[config.mk]
export PLATFORM = asap7
export DESIGN_NAME = accel_reg_frontend_flat
export DESIGN_NICKNAME = d
export VERILOG_FILES = /design/src/rtl/accel_reg_pkg.sv /design/src/rtl/accel_reg_frontend_if.sv /design/src/rtl/accel_watchdog.sv /design/src/rtl/accel_reg_frontend.sv /design/src/flat_wrapper.sv
export SDC_FILE = /design/constraint.sdc
export NUM_CORES = 1
export LEC_CHECK = 0
export BUFFER_PORTS_ARGS = -buffer_cell BUFx2_ASAP7_75t_R
export CORE_MARGIN = 1
export CORE_UTILIZATION = 55
export CORNER = BC
export DETAILED_ROUTE_END_ITERATION = 16
export PLACE_DENSITY = 0.85
export SLEW_MARGIN = 20
export SYNTH_ARGS = -nofsm -noshare
export SYNTH_HDL_FRONTEND = slang
export SYNTH_SLANG_ARGS = --single-unit
export TNS_END_PERCENT = 5
[constraint.sdc]
# times in ps, capacitances in fF
create_clock -name clk -period 355 [get_ports clk]
set_input_delay 35.5 -clock clk [delete_from_list [all_inputs] [get_ports clk]]
set_output_delay 35.5 -clock clk [all_outputs]
set_load 5 [all_outputs]
[src/rtl/accel_reg_pkg.sv]
`default_nettype none
// ============================================================================
//  Module      : accel_reg_pkg
//  Description : Shared definitions for the accelerator register front end:
//                register byte offsets, CTRL/STATUS bit positions, the
//                command FSM state type and an offset helper.
//  Revision    : 1.0 - initial release
// ============================================================================
package accel_reg_pkg;

    // Register byte offsets relative to the window base (addr[7:0]).
    // Offset 0x54 belongs to the lock's queue word and is deliberately absent.
    localparam logic [7:0] c_off_key0   = 8'h00;
    localparam logic [7:0] c_off_din0   = 8'h10;
    localparam logic [7:0] c_off_ctrl   = 8'h20;
    localparam logic [7:0] c_off_status = 8'h24;
    localparam logic [7:0] c_off_dout0  = 8'h30;

    // CTRL write bits
    localparam int c_ctrl_start = 0;
    localparam int c_ctrl_mode  = 1;

    // STATUS read bits
    localparam int c_stat_busy  = 0;
    localparam int c_stat_done  = 1;
    localparam int c_stat_error = 2;

    typedef enum logic [2:0] {
        IDLE  = 3'd0,
        ISSUE = 3'd1,
        WAIT  = 3'd2,
        DONE  = 3'd3,
        ERROR = 3'd4
    } state_t;

    // Byte offset of 32-bit word idx within a bank starting at base.
    function automatic logic [7:0] word_off(input logic [7:0] base, input int idx);
        return base + 8'(idx * 4);
    endfunction

endpackage
`default_nettype wire

[src/rtl/accel_reg_frontend_if.sv]
`default_nettype none
// ============================================================================
//  Module      : accel_reg_frontend_if
//  Description : Arbitrated register bus between the lock arbiter (master)
//                and the accelerator front end (slave).
//                addr_i  - byte address        wr_en_i  - write strobe
//                select_i- chip select          wdata_i  - write data
//                rdata_o - read data (combinational from slave state)
//  Revision    : 1.0 - initial release
// ============================================================================
interface accel_reg_frontend_if;
    logic [31:0] addr_i;
    logic        wr_en_i;
    logic        select_i;
    logic [31:0] wdata_i;
    logic [31:0] rdata_o;

    modport master (
        output addr_i,
        output wr_en_i,
        output select_i,
        output wdata_i,
        input  rdata_o
    );

    modport slave (
        input  addr_i,
        input  wr_en_i,
        input  select_i,
        input  wdata_i,
        output rdata_o
    );
endinterface
`default_nettype wire

[src/rtl/accel_watchdog.sv]
`default_nettype none
// ============================================================================
//  Module      : accel_watchdog
//  Description : 32-bit saturating cycle counter guarding one core command.
//                clk, rst  - clock / synchronous active-high reset
//                i_clear   - zero the counter
//                i_enable  - count this cycle
//                o_expired - counter reaches TIMEOUT_CYCLES-1 at this edge
//  Revision    : 1.0 - initial release
// ============================================================================
module accel_watchdog #(
    parameter logic [31:0] TIMEOUT_CYCLES = 32'd1024
) (
    input  logic clk,
    input  logic rst,
    input  logic i_clear,
    input  logic i_enable,
    output logic o_expired
);

    localparam logic [31:0] c_limit =
        (TIMEOUT_CYCLES == 32'd0) ? 32'd0 : TIMEOUT_CYCLES - 32'd1;

    logic [31:0] r_count;
    logic [31:0] w_count_inc;

    // Saturate rather than wrap so a stuck command can never look fresh again.
    assign w_count_inc = (r_count == 32'hFFFF_FFFF) ? r_count : r_count + 32'd1;

    always_ff @(posedge clk) begin
        if (rst || i_clear) begin
            r_count <= '0;
        end else if (i_enable) begin
            r_count <= w_count_inc;
        end
    end

    // Looks at the post-increment value so the FSM leaves WAIT on the same
    // edge the counter reaches the limit: with the ISSUE cycle included this
    // gives exactly TIMEOUT_CYCLES cycles from start pulse to ERROR.
    assign o_expired = i_enable && (w_count_inc >= c_limit);

endmodule
`default_nettype wire

[src/rtl/accel_reg_frontend.sv]
`default_nettype none
// ============================================================================
//  Module      : accel_reg_frontend
//  Description : Register-mapped front end for the 128-bit cipher core,
//                sitting behind the multi-core lock arbiter. Holds key and
//                input block, launches the core, captures the result, and
//                wipes all session state on lock release.
//                clk, rst       - clock / synchronous active-high reset
//                session_end_i  - lock-release pulse, soft clear
//                bus            - arbitrated register bus (slave side)
//                core_start_o   - one-cycle start pulse to the core
//                core_mode_o    - 0 encrypt / 1 decrypt
//                core_key_o     - {KEY3..KEY0}
//                core_blk_o     - {DIN3..DIN0}
//                core_done_i    - one-cycle done pulse from the core
//                core_result_i  - result, valid with core_done_i
//  Revision    : 1.0 - initial release
// ============================================================================
module accel_reg_frontend
    import accel_reg_pkg::*;
#(
    parameter logic [31:0] BASE_ADDR      = 32'h0000_0000,
    parameter logic [31:0] TIMEOUT_CYCLES = 32'd1024,
    parameter int          KEY_WORDS      = 4,
    parameter int          BLK_WORDS      = 4
) (
    input  logic                     clk,
    input  logic                     rst,
    input  logic                     session_end_i,
    accel_reg_frontend_if.slave      bus,
    output logic                     core_start_o,
    output logic                     core_mode_o,
    output logic [32*KEY_WORDS-1:0]  core_key_o,
    output logic [32*BLK_WORDS-1:0]  core_blk_o,
    input  logic                     core_done_i,
    input  logic [32*BLK_WORDS-1:0]  core_result_i
);

    state_t      r_state;
    state_t      w_state_next;

    logic [31:0] r_key  [KEY_WORDS];
    logic [31:0] r_din  [BLK_WORDS];
    logic [31:0] r_dout [BLK_WORDS];
    logic        r_mode;

    logic        w_clear;
    logic [31:0] w_off_full;
    logic [7:0]  w_off;
    logic        w_unused_off_hi;
    logic        w_wr;
    logic        w_busy;
    logic        w_ctrl_wr;
    logic        w_start_cmd;
    logic        w_dout_capture;
    logic        w_wd_expired;
    logic [31:0] w_status;
    logic [31:0] w_rdata;

    // Lock release wipes exactly what reset wipes.
    assign w_clear = rst || session_end_i;

    // Only the low byte of the base-relative address is decoded.
    assign w_off_full      = bus.addr_i - BASE_ADDR;
    assign w_off           = w_off_full[7:0];
    assign w_unused_off_hi = ^w_off_full[31:8];

    assign w_wr        = bus.select_i && bus.wr_en_i;
    assign w_busy      = (r_state == ISSUE) || (r_state == WAIT);
    // Register writes are blocked while busy so the core inputs stay stable.
    assign w_ctrl_wr   = w_wr && !w_busy && (w_off == c_off_ctrl);
    assign w_start_cmd = w_ctrl_wr && bus.wdata_i[c_ctrl_start];

    // ------------------------------------------------------------------
    // Command FSM
    // ------------------------------------------------------------------
    always_ff @(posedge clk) begin
        if (w_clear) begin
            r_state <= IDLE;
        end else begin
            r_state <= w_state_next;
        end
    end

    always_comb begin
        w_state_next   = r_state;
        core_start_o   = 1'b0;
        w_dout_capture = 1'b0;
        case (r_state)
            IDLE: begin
                if (w_start_cmd) begin
                    w_state_next = ISSUE;
                end
            end
            ISSUE: begin
                core_start_o = 1'b1;
                w_state_next = WAIT;
            end
            WAIT: begin
                // A done in the timeout cycle still counts as success.
                if (core_done_i) begin
                    w_dout_capture = 1'b1;
                    w_state_next   = DONE;
                end else if (w_wd_expired) begin
                    w_state_next = ERROR;
                end
            end
            DONE, ERROR: begin
                if (w_ctrl_wr) begin
                    w_state_next = bus.wdata_i[c_ctrl_start] ? ISSUE : IDLE;
                end
            end
            default: begin
                w_state_next = IDLE;
            end
        endcase
    end

    accel_watchdog #(
        .TIMEOUT_CYCLES (TIMEOUT_CYCLES)
    ) u_watchdog (
        .clk       (clk),
        .rst       (rst),
        .i_clear   (session_end_i || (r_state == ISSUE)),
        .i_enable  (r_state == WAIT),
        .o_expired (w_wd_expired)
    );

    // ------------------------------------------------------------------
    // Session registers
    // ------------------------------------------------------------------
    always_ff @(posedge clk) begin
        if (w_clear) begin
            r_mode <= 1'b0;
        end else if (w_start_cmd) begin
            r_mode <= bus.wdata_i[c_ctrl_mode];
        end
    end

    always_ff @(posedge clk) begin
        if (w_clear) begin
            for (int i = 0; i < KEY_WORDS; i++) begin
                r_key[i] <= '0;
            end
            for (int i = 0; i < BLK_WORDS; i++) begin
                r_din[i] <= '0;
            end
        end else if (w_wr && !w_busy) begin
            for (int i = 0; i < KEY_WORDS; i++) begin
                if (w_off == word_off(c_off_key0, i)) begin
                    r_key[i] <= bus.wdata_i;
                end
            end
            for (int i = 0; i < BLK_WORDS; i++) begin
                if (w_off == word_off(c_off_din0, i)) begin
                    r_din[i] <= bus.wdata_i;
                end
            end
        end
    end

    always_ff @(posedge clk) begin
        if (w_clear) begin
            for (int i = 0; i < BLK_WORDS; i++) begin
                r_dout[i] <= '0;
            end
        end else if (w_dout_capture) begin
            for (int i = 0; i < BLK_WORDS; i++) begin
                r_dout[i] <= core_result_i[32*i +: 32];
            end
        end
    end

    // ------------------------------------------------------------------
    // Core-facing outputs
    // ------------------------------------------------------------------
    assign core_mode_o = r_mode;

    for (genvar gi = 0; gi < KEY_WORDS; gi++) begin : g_key_pack
        assign core_key_o[32*gi +: 32] = r_key[gi];
    end

    for (genvar gi = 0; gi < BLK_WORDS; gi++) begin : g_blk_pack
        assign core_blk_o[32*gi +: 32] = r_din[gi];
    end

    // ------------------------------------------------------------------
    // Read mux: zero-latency, zero when not selected or unmapped
    // ------------------------------------------------------------------
    always_comb begin
        w_status               = '0;
        w_status[c_stat_busy]  = w_busy;
        w_status[c_stat_done]  = (r_state == DONE);
        w_status[c_stat_error] = (r_state == ERROR);
    end

    always_comb begin
        w_rdata = '0;
        if (bus.select_i) begin
            for (int i = 0; i < KEY_WORDS; i++) begin
                if (w_off == word_off(c_off_key0, i)) begin
                    w_rdata = r_key[i];
                end
            end
            for (int i = 0; i < BLK_WORDS; i++) begin
                if (w_off == word_off(c_off_din0, i)) begin
                    w_rdata = r_din[i];
                end
                if (w_off == word_off(c_off_dout0, i)) begin
                    w_rdata = r_dout[i];
                end
            end
            if (w_off == c_off_ctrl) begin
                w_rdata = {30'b0, r_mode, 1'b0};
            end
            if (w_off == c_off_status) begin
                w_rdata = w_status;
            end
        end
    end

    assign bus.rdata_o = w_rdata;

endmodule
`default_nettype wire

[src/flat_wrapper.sv]
// flat-port wrapper written by rule: the top's interface ports become plain ports
module accel_reg_frontend_flat import accel_reg_pkg::*;
#(
    parameter logic [31:0] BASE_ADDR      = 32'h0000_0000,
    parameter logic [31:0] TIMEOUT_CYCLES = 32'd1024,
    parameter int          KEY_WORDS      = 4,
    parameter int          BLK_WORDS      = 4
)
  (clk, rst, session_end_i, core_start_o, core_mode_o, core_key_o, core_blk_o, core_done_i, core_result_i, bus_addr_i, bus_wr_en_i, bus_select_i, bus_wdata_i, bus_rdata_o);
  accel_reg_frontend_if bus_i ();
  input  logic clk;
  input  logic rst;
  input  logic session_end_i;
  output logic core_start_o;
  output logic core_mode_o;
  output logic [32*KEY_WORDS-1:0] core_key_o;
  output logic [32*BLK_WORDS-1:0] core_blk_o;
  input  logic core_done_i;
  input  logic [32*BLK_WORDS-1:0] core_result_i;
  input wire logic [$bits(bus_i.addr_i)-1:0] bus_addr_i;
  input wire logic [$bits(bus_i.wr_en_i)-1:0] bus_wr_en_i;
  input wire logic [$bits(bus_i.select_i)-1:0] bus_select_i;
  input wire logic [$bits(bus_i.wdata_i)-1:0] bus_wdata_i;
  output wire logic [$bits(bus_i.rdata_o)-1:0] bus_rdata_o;
  assign bus_i.addr_i = bus_addr_i;
  assign bus_i.wr_en_i = bus_wr_en_i;
  assign bus_i.select_i = bus_select_i;
  assign bus_i.wdata_i = bus_wdata_i;
  assign bus_rdata_o = bus_i.rdata_o;
  accel_reg_frontend #(.BASE_ADDR(BASE_ADDR), .TIMEOUT_CYCLES(TIMEOUT_CYCLES), .KEY_WORDS(KEY_WORDS), .BLK_WORDS(BLK_WORDS)) u_core (.clk(clk), .rst(rst), .session_end_i(session_end_i), .bus(bus_i), .core_start_o(core_start_o), .core_mode_o(core_mode_o), .core_key_o(core_key_o), .core_blk_o(core_blk_o), .core_done_i(core_done_i), .core_result_i(core_result_i));
endmodule
==> results of run 1 <==
## power breakdown
group	internal (W)	total [W]	switching [W]
sequential	0.00178	0.00178	0.000000138
combinational	0.000106	0.000218	0.000112
clock	0.000647	0.00128	0.000635
total	0.00253	0.00328	0.000747
## through the flow
step / setup slack (ps) / util (%)
finish: 30.7 / 71.5
global route: 31.3 / 71.5
CTS: 42.5 / 71.3
detailed placement: 37.4 / 62.8
global placement: 38.6 / 62.8
floorplan: 48.7 / -
## flip-flops by register name, indices dropped and copies added, names as in the netlist
signal / count
u_core.r_din: 128
u_core.r_state: 3
u_core.u_watchdog.r_count: 32
u_core.r_key: 128
u_core.core_mode_o: 1
u_core.r_dout: 128
## cells by family after synthesis
family,after synthesis,share of synthesized area (%)
and+or+nand+nor,228,8.18
xor gates and xnor gates,17,1.04
buffers and inverters,575,11.2
AOI/OAI and AO/OA,658,32.9
DFF,420,46.6
## final timing paths
path                                           start                                  to  slack [ps]  depth (start not counted)
setup / recovery                       bus_addr_i[0]                     bus_rdata_o[12]          31                          9
hold reg to reg   u_core.r_dout[3][26]$_SDFFCE_PN0P_  u_core.r_dout[3][26]$_SDFFCE_PN0P_          46                          2
hold / removal                     core_result_i[16]  u_core.r_dout[0][16]$_SDFFCE_PN0P_           2                          4
setup reg to reg      u_core.r_state[2]$_SDFFE_PP0P_  u_core.r_dout[0][15]$_SDFFCE_PN0P_          37                          7
## metal layers
layer | share of wire (%) | track usage, % | up-vias
M1 | - | - | 8481
M2 | 28 | 41.7 | 12993
M3 | 46 | 39.2 | 3266
M4 | 20 | 8.79 | 574
M5 | 6.3 | 6.41 | 9
M6 | 0.051 | 0 | 4
M7 | 0.10 | 0.169 | -
## layout by cell type, fill, tap and decap left out, types with 12 or more instances in the layout
cell / netlist / routed
BUFx3: 1 / 45
DFFHQNx1: 420 / 420
OR4x1: 40 / 40
BUFx2: 144 / 914
AO33x2: 51 / 51
NAND2x1: 19 / 19
OR3x1: 57 / 57
XNOR2x2: 16 / 16
OAI22x1: 53 / 53
BUFx16f: 0 / 20
AND4x1: 13 / 13
OA21x2: 26 / 26
AO32x1: 51 / 51
OA22x2: 12 / 12
OA211x2: 23 / 23
AND2x2: 31 / 31
INVx1: 428 / 428
OAI21x1: 12 / 12
NOR2x1: 14 / 14
AO22x1: 386 / 386
OR2x2: 16 / 16
AND3x1: 22 / 20
## final cells by class
type,instances,area [µm²]
sequential,420,122
tap,160,4.67
clock buffer,35,8.31
inverter,429,18.8
multi-input combinational,903,111
clock inverter,4,0.292
fill,1952,134
timing repair buffer,964,71.7
## tightest hold or removal path, stage by stage
cell,delay (ps)
BUFx2,11
BUFx2,13
BUFx2,13
AO22x1,13
## timing repair
action | 4_1_cts | 5_1_grt
endpoints found under the hold margin | 386 | 17
hold buffers | 428 | 17
gates resized for setup | 0 | 0
==> out/qor.yml, run 1 <==
run_status:
  status: "complete, no violations"
finish:
  layout.nets: 2938
  syn2layout_area_growth_pct: 28.3
  drive_gt1_share_pct: 43.4
  fin_cells: 2915
  antennaDiodeCount: 0
  fin_area_um2: 337
sta:
  fin_crit_sh_pct: 91.4
  skew_ps: 8.92
  min_period_ps: 324
  setup-violations-final: 0
  setup_tns_ps: 0
  slew_headroom_pct: 54.7
  slew_violations: 0
  rsz0062_at_grt: "false"
  clock.fmax_ghz: 3.08
  hold_slack_ps: 2.38
  hold_violations: 0
  worstMarginPinSlew_ps: 145
clock_tree:
  cts_buffers: 22
  cts_root_buf: "BUFx8"
  cts.clk_slew.worst_paths_ps: 15
  cts_setup_buffers: 0
  cts_sinks: 420
  clk_path_buf_depth: 3
  cts_tree: "done"
  clkLatencyLatePin_ps: 73
  h-tree-depth: 1
critical_path:
  crit_chain: "BUFx2 -> NOR2x1 -> AND3x1 -> AND2x2 -> AO32x1 -> OR4x1 -> OR3x1 -> AND2x2 -> BUFx2"
  cp_slowest_cell: "AND2x2"
  crit_fanout: 22
  critPathLaunchType: "primary input"
  cpLargestDelayFamily: "simple AND/OR/NAND/NOR gates"
  cp.arrival_ps: 289
  cp-end-kind: "output port"
  crit_required_ps: 320
  cpPeakStageDelay_ps: 53
  crit_type: "primary input to output port"
  critical_path_buf_inv_count: 2
yosys:
  ys_seq_area_share_pct: 46.6
  ys.flop_type: "DFFHQNx1"
  syn_area_um2: 263
  synth_top_area_cell: "DFFHQNx1"
  synth_top_area_share_pct: 46.6
  synth_fp_nets: 2096
  synth_common_cells: "INVx1 (428), DFFHQNx1 (420), AO22x1 (386)"
  post_synth.cell_area_avg_um2: 0.138
  syn-instance-count: 1898
  synth_area_leaders: "DFFHQNx1 (47%), AO22x1 (19%), INVx1 (7.1%)"
  yosysMostFrequentCell: "INVx1"
  ys_async_sr_fraction_pct: 0
  synth-seq-cells: 420
  yosys_warnings: 1
  yosysUniqueCellTypes: 39
drt:
  wl_m3_um: 4530
  ant_nets: 0
  drtPass1Iterations: 5
  dr.first_iter.drc_count: 698
  wl_um: 9860
  drt-m2-wl_um: 2720
  dr_total_vias: 25327
  drc: 0
  viasPerCell: 8.69
  avgRoutedWirePerCell_um: 3.38
  dr_wl_m4_um: 1980
place:
  place_congestion: 0.641
  dpl.hpwl_um: 6240
  port_buffers: 463
  place_inst: 2431
  place_area_um2: 296
hold_path:
  hold_path.class: "primary input to register"
power_and_ir_drop:
  p_leak_nw: 214
  power_w: 0.00328
  peakVddDrop_mv: 8.75
  p_per_area_nw_per_um2: 9730
floorplan:
  fp.coreArea_um2: 471
  die-width_um: 23.9
  fp-row-count: 80
  io_pins: 488
  die-area_um2: 569
  die_height_um: 23.9
  start_util_pct: 55.8
job:
  cap_violations: 0
grt:
  first_global_vias: 22391
  grt.overflow.total: 0
  grt_max_degree: 64
  grt.total_usage_pct: 19.6
  grt_pass1_wl_um: 13600
Note: power is estimated with default switching activity, not from simulation.
==> run 2: changes to the inputs <==
==> constraint.sdc (replaced) <==
# times in ps, capacitances in fF
create_clock -name clk -period 355 [get_ports clk]
set_input_delay 53.25 -clock clk [delete_from_list [all_inputs] [get_ports clk]]
set_output_delay 53.25 -clock clk [all_outputs]
set_load 5 [all_outputs]
==> run 2 against run 1 <==
Cell count fell by 9.5%. Critical path depth did not move. Core utilization fell by 3.8 points. Clock-buffer cell count fell by 2. Die area did not move. Maximum frequency fell by 5.6%. Sequential power barely moved. Flip-flop and latch count did not move. Final area fell by 5.3%. Combinational power fell by 21%. Via count fell by 7.7%. Critical endpoint is now bus_rdata_o[3].
==> out/qor.yml, run 2 (same netlist as run 1, synthesis figures left out) <==
floorplan:
  fp.coreArea_um2: 471  # unchanged
  start_util_pct: 55.8  # unchanged
  die-width_um: 23.9  # unchanged
  die-area_um2: 569  # unchanged
  fp-row-count: 80  # unchanged
  io_pins: 488  # unchanged
  die_height_um: 23.9  # unchanged
clock_tree:
  clk_path_buf_depth: 3  # unchanged
  cts_sinks: 420  # unchanged
  cts_root_buf: "BUFx8"  # unchanged
  cts.clk_slew.worst_paths_ps: 17  # was 15 ps
  cts_tree: "done"  # unchanged
  post_cts_resized: 0  # unchanged
  clkLatencyLatePin_ps: 74  # was 73 ps
  cts_buffers: 22  # unchanged
  h-tree-depth: 1  # unchanged
drt:
  drtPass1Iterations: 4  # was 5
  wl_um: 9080  # was 9860 µm
  drt-m2-wl_um: 2670  # was 2720 µm
  wl_m3_um: 4000  # was 4530 µm
  dr.first_iter.drc_count: 628  # was 698
  ant_nets: 0  # unchanged
  viasPerCell: 8.86  # was 8.69
  routed.top_layer: "M7"  # unchanged
  drc: 0  # unchanged
  dr_total_vias: 23371  # was 25,327
  avgRoutedWirePerCell_um: 3.44  # was 3.38 µm
  dr_wl_m4_um: 1790  # was 1980 µm
power_and_ir_drop:
  peakVddDrop_mv: 9.07  # was 8.75 mV
  p_per_area_nw_per_um2: 10700  # was 9730 nW/µm²
  p_leak_nw: 203  # was 214 nW
  power_w: 0.00342  # was 0.00328 W
sta:
  setup_tns_ps: 0  # unchanged
  min_period_ps: 343  # was 324 ps
  setup-violations-final: 0  # unchanged
  skew_ps: 9.41  # was 8.92 ps
  worstMarginPinSlew_ps: 203  # was 145 ps
  fin_crit_sh_pct: 96.7  # was 91.4%
  rsz0062_at_grt: "false"  # unchanged
  slew_violations: 0  # unchanged
  clock.fmax_ghz: 2.91  # was 3.08 GHz
  hold_violations: 0  # unchanged
  slew_headroom_pct: 36.5  # was 54.7%
finish:
  mostFrequentLayoutCell: "BUFx2"  # unchanged
  layout.nets: 2661  # was 2,938
  syn2layout_area_growth_pct: 21.5  # was 28.3%
  antennaDiodeCount: 0  # unchanged
  final_cell_mix: "BUFx2 (628), INVx1 (428), DFFHQNx1 (420)"  # was BUFx2 (914), INVx1 (428), DFFHQNx1 (420)
  top_regs: "u_core.r_din: 128 flops, u_core.r_dout: 128 flops, u_core.r_key: 128 flops"  # unchanged
  fillerInstances: 2052  # was 1,952
  drive_gt1_share_pct: 37.2  # was 43.4%
critical_path:
  crit_type: "primary input to output port"  # unchanged
  cp-end-kind: "output port"  # unchanged
  critPathLaunchType: "primary input"  # unchanged
  crit_fanout: 40  # was 22
  crit_required_ps: 302  # was 320 ps
  cp.arrival_ps: 290  # was 289 ps
run_status:
  status: "complete, no violations"  # unchanged
grt:
  grt_max_degree: 129  # was 64
  grt_pass1_wl_um: 12700  # was 13,600 µm
  grt.overflow.total: 0  # unchanged
  grt.total_usage_pct: 18.3  # was 19.6%
  first_global_vias: 20549  # was 22,391
job:
  cap_violations: 0  # unchanged
place:
  place_congestion: 0.640  # was 0.641
  dpl.hpwl_um: 6190  # was 6240 µm
  port_buffers: 463  # unchanged
hold_path:
  hold_path.class: "primary input to register"  # unchanged
[run 2: critical path: stages]
cell	delay, ps
BUFx2	14
NOR2x1	13
AND3x1	22
BUFx6f	20
AO33x2	51
OR4x1	26
OR3x1	20
AND2x2	15
BUFx2	19
[run 2: path summary, 6_finish.rpt]
path                                                                start                            endpoint  slack [ps]  cells after the start
worst max-delay path                                        bus_addr_i[6]                      bus_rdata_o[3]          12                      9
worst min-delay path                                   core_result_i[126]  u_core.r_dout[3][30]$_SDFFCE_PN0P_           2                      3
worst max register to register  u_core.u_watchdog.r_count[2]$_SDFFE_PP0P_      u_core.r_state[1]$_SDFFE_PP0P_          40                      9
worst min register to register         u_core.r_dout[1][25]$_SDFFCE_PN0P_  u_core.r_dout[1][25]$_SDFFCE_PN0P_          46                      2
[run 2: power breakdown]
group          leakage [nW]  internal [W]  switching, W
registers              69.3       0.00178   0.000000134
logic                   123     0.0000737     0.0000985
clock network          10.5      0.000813      0.000660
[run 2: cell type report]
type                            count  area (µm²)  share of cell area [%]
Inverter                          429        18.8                    5.88
Sequential cell                   420         122                    38.4
Clock buffer                       33        9.89                    3.10
Timing Repair Buffer              687        52.1                    16.3
Multi-Input combinational cell    903         111                    34.7
Clock inverter                      7       0.656                   0.205
Tap cell                          160        4.67                    1.46
[run 2: timing repair]
action,in CTS,in global routing
hold buffers,162,3
hold endpoints to repair,306,9
setup buffers,0,0
[run 2: per-stage QoR]
stage / cell area (µm²) / hold slack [ps] / std cells / worst slack [ps] / util [%]
6_report: 319 / 1.84 / 2639 / 11.6 / 67.8
5_1_grt: 319 / 0.517 / 2639 / 11.4 / 67.8
4_1_cts: 319 / 0.180 / 2636 / 19.0 / 67.7
3_5_place_dp: 297 / 45.1 / 2434 / 19.4 / 63.0
3_3_place_gp: 297 / 45.0 / 2434 / 21.4 / 63.0
2_1_floorplan: 263 / 43.9 / 1898 / 37.6 / -
[run 2: per-layer routing]
metal | vias up | global-route usage, %
M1 | 7928 | -
M2 | 12161 | 40.8
M3 | 2743 | 35.1
M4 | 521 | 7.71
M5 | 16 | 6.45
M6 | 2 | 0.153
M7 | - | 0.0794
==> run 3: changes to the inputs <==
--- a/config.mk
+++ b/config.mk
@@ -6,11 +6,11 @@
 export NUM_CORES = 1
 export LEC_CHECK = 0
 export BUFFER_PORTS_ARGS = -buffer_cell BUFx2_ASAP7_75t_R
-export CORE_MARGIN = 1
-export CORE_UTILIZATION = 55
+export CORE_MARGIN = 0.75
+export CORE_UTILIZATION = 59
 export CORNER = BC
 export DETAILED_ROUTE_END_ITERATION = 16
-export PLACE_DENSITY = 0.85
+export PLACE_DENSITY = 0.9
 export SLEW_MARGIN = 20
 export SYNTH_ARGS = -nofsm -noshare
 export SYNTH_HDL_FRONTEND = slang
==> constraint.sdc (replaced) <==
# times in ps, capacitances in fF
create_clock -name clk -period 437 [get_ports clk]
set_input_delay 65.55 -clock clk [delete_from_list [all_inputs] [get_ports clk]]
set_output_delay 65.55 -clock clk [all_outputs]
set_load 5 [all_outputs]
==> run 3 against run 2 <==
Combinational power fell by 23%. Global-route usage up 2.0 points. Core utilization rose by 4.2 points. Clock-buffer cell count grew 45. Final area shrank 1.3%.
==> out/qor.yml, run 3 (same netlist as run 1, synthesis figures left out) <==
power_and_ir_drop:
  p_int_w: 0.00211  # was 0.00267 W
  share_seq_of_total_power_pct: 53.6  # was 52.0%
  p_switching_w: 0.000595  # was 0.000758 W
  sw_frac_of_total_pct: 22.0  # was 22.1%
  pwr-share-comb_pct: 4.9  # was 5.0%
  peakVddDrop_mv: 5.21  # was 9.07 mV
  pwr-share-clk_pct: 41.5  # was 43.0%
  p_per_area_nw_per_um2: 8590  # was 10,700 nW/µm²
  p_leak_nw: 197  # was 203 nW
finish:
  layout.nets: 2638  # was 2,661
  mostFrequentLayoutCell: "BUFx2"  # unchanged
  antennaDiodeCount: 0  # unchanged
  syn2layout_area_growth_pct: 19.9  # was 21.5%
  drive_gt1_share_pct: 36.9  # was 37.2%
  top_regs: "u_core.r_din: 128 flops, u_core.r_dout: 128 flops, u_core.r_key: 128 flops"  # unchanged
  final_cell_mix: "BUFx2 (613), INVx1 (428), DFFHQNx1 (420)"  # was BUFx2 (628), INVx1 (428), DFFHQNx1 (420)
place:
  detailedPlace.worstSlack_ps: 46.1  # was 19.4 ps
  port_buffers: 463  # unchanged
  dpl.hpwl_um: 5950  # was 6190 µm
  place_congestion: 0.631  # was 0.640
clock_tree:
  clk_path_buf_depth: 3  # unchanged
  cts.clk_slew.worst_paths_ps: 14  # was 17 ps
  cts_tree: "done"  # unchanged
  cts_sinks: 420  # unchanged
  cts_root_buf: "BUFx4"  # was BUFx8
  cts_buffers: 46  # was 22
  clkLatencyLatePin_ps: 77  # was 74 ps
  h-tree-depth: 2  # was 1
critical_path:
  critical_path_buf_inv_count: 2  # was 3
  cpLargestDelayFamily: "simple AND/OR/NAND/NOR gates"  # unchanged
  cp_slowest_cell: "AND2x2"  # was AO33x2
  critPathLaunchType: "primary input"  # unchanged
  crit_fanout: 24  # was 40
  crit_chain: "BUFx2 -> NOR2x1 -> AND3x1 -> AND2x2 -> AO32x1 -> OR4x1 -> OR3x1 -> AND2x2 -> BUFx2"  # was BUFx2 -> NOR2x1 -> AND3x1 -> BUFx6f -> AO33x2 -> OR4x1 -> OR3x1 -> AND2x2 -> BUFx2
  cp-end-kind: "output port"  # unchanged
  cpPeakStageDelay_ps: 60  # was 51 ps
  crit_type: "primary input to output port"  # unchanged
  cp-startpoint: "bus_addr_i[0]"  # was bus_addr_i[6]
  regToRegStartpoint: "u_core.u_watchdog.r_count[0]$_SDFFE_PP0P_"  # was u_core.u_watchdog.r_count[2]$_SDFFE_PP0P_
  cp.arrival_ps: 333  # was 290 ps
  crit_required_ps: 371  # was 302 ps
sta:
  rsz0062_at_grt: "false"  # unchanged
  skew_ps: 3.45  # was 9.41 ps
  slew_violations: 0  # unchanged
  min_period_ps: 399
  final.setup.worst_slack_ps: 38.4  # was 11.6 ps
  hold_violations: 0  # unchanged
  fin_crit_sh_pct: 91.2
  clock.fmax_ghz: 2.51
  worstMarginPinSlew_ps: 186  # was 203 ps
  setup-violations-final: 0  # unchanged
  slew_headroom_pct: 42.0  # was 36.5%
  hold_slack_ps: 3.99  # was 1.84 ps
  setup_tns_ps: 0  # unchanged
drt:
  avgRoutedWirePerCell_um: 3.43  # was 3.44 µm
  drc: 0  # unchanged
  wl_um: 9010  # was 9080 µm
  dr_total_vias: 23609  # was 23,371
  viasPerCell: 9.00  # was 8.86
  ant_nets: 0  # unchanged
  drtPass1Iterations: 4  # unchanged
  dr.first_iter.drc_count: 761  # was 628
hold_path:
  hold_path.class: "primary input to register"  # unchanged
  holdCritStartpoint: "bus_wdata_i[17]"  # was core_result_i[126]
run_status:
  status: "complete, no violations"  # unchanged
grt:
  grt.overflow.total: 0  # unchanged
  grt_max_degree: 82  # was 129
  grt_pass1_wl_um: 12600  # was 12,700 µm
  grt.total_usage_pct: 20.4  # was 18.3%
  first_global_vias: 20752  # was 20,549
floorplan:
  die-width_um: 22.6  # was 23.9 µm
  io_pins: 488  # unchanged
  die-area_um2: 511  # was 569 µm²
  die_height_um: 22.6  # was 23.9 µm
  fp.coreArea_um2: 438  # was 471 µm²
  start_util_pct: 60.0  # was 55.8%
  fp-row-count: 77  # was 80
job:
  cap_violations: 0  # unchanged
-- run 3: changes by cell type in the layout (fill, tap and decap cells not counted), moves of 3 or more --
cell and change:
BUFx6f -16, BUFx4f +9, BUFx2 -15, BUFx16f -20
BUFx4 +5, BUFx8 +38, BUFx12 -6, INVx3 -3
BUFx3 +5
-- run 3: repair_timing --
| item | CTS | global route |
|---|---|---|
| gates resized for setup | 0 | 0 |
| setup endpoints to repair | 0 | 0 |
| hold buffers | 118 | 11 |
| setup buffers | 0 | 0 |
| endpoints found under the hold margin | 118 | 12 |
-- run 3: routing by layer --
| metal | vias up | routed length (µm) | GRT usage [%] |
|---|---|---|---|
| M1 | 7896 | - | - |
| M2 | 12133 | 2600 | 45.3 |
| M3 | 2993 | 3990 | 39.1 |
| M4 | 575 | 1870 | 9.25 |
| M5 | 12 | 538 | 6.38 |
| M6 | 0 | 11 | 0.197 |
| M7 | - | 0 | 0 |
-- run 3: layout make-up --
type                    instances  area, µm²
flip-flops and latches        420        122
inverters                     429       18.8
multi-input cells             903        111
clock buffers                  78       10.9
repair buffers                640       47.5
fillers                      1880        123
well taps                     154       4.49
-- run 3: power groups by stage --
stage                     registers, W  logic (W)  clock network (W)
after detailed placement       0.00150   0.000102                  0
after floorplan                0.00150  0.0000435                  0
final                          0.00145   0.000133            0.00112
after global routing           0.00145   0.000134            0.00115
after global placement         0.00150   0.000100                  0
after CTS                      0.00145   0.000125            0.00111
-- run 3: path summary, 6_finish.rpt --
kind | slack [ps] | end | depth (start not counted)
max reg2reg | 90 | u_core.r_state[1]$_SDFFE_PP0P_ | 8
min reg2reg | 46 | u_core.r_dout[0][25]$_SDFFCE_PN0P_ | 2
max | 38 | bus_rdata_o[12] | 9
min | 4 | u_core.r_din[0][17]$_SDFFCE_PN0P_ | 2
-- run 3: stage by stage --
step / util, % / area [µm²] / instances / total power [W]
2_1_floorplan: - / 263 / 1898 / 0.00154
3_3_place_gp: 67.3 / 295 / 2417 / 0.00160
3_5_place_dp: 67.3 / 295 / 2417 / 0.00160
4_1_cts: 71.8 / 314 / 2613 / 0.00268
5_1_grt: 71.9 / 315 / 2624 / 0.00274
6_report: 71.9 / 315 / 2624 / 0.00271
-- run 3: worst reg2reg max path: cells and delay by family (launching register included) --
family | cells | stage delay (ps)
XOR/XNOR | 1 | 23
flip-flops | 1 | 53
AND/OR/NAND/NOR | 7 | 264
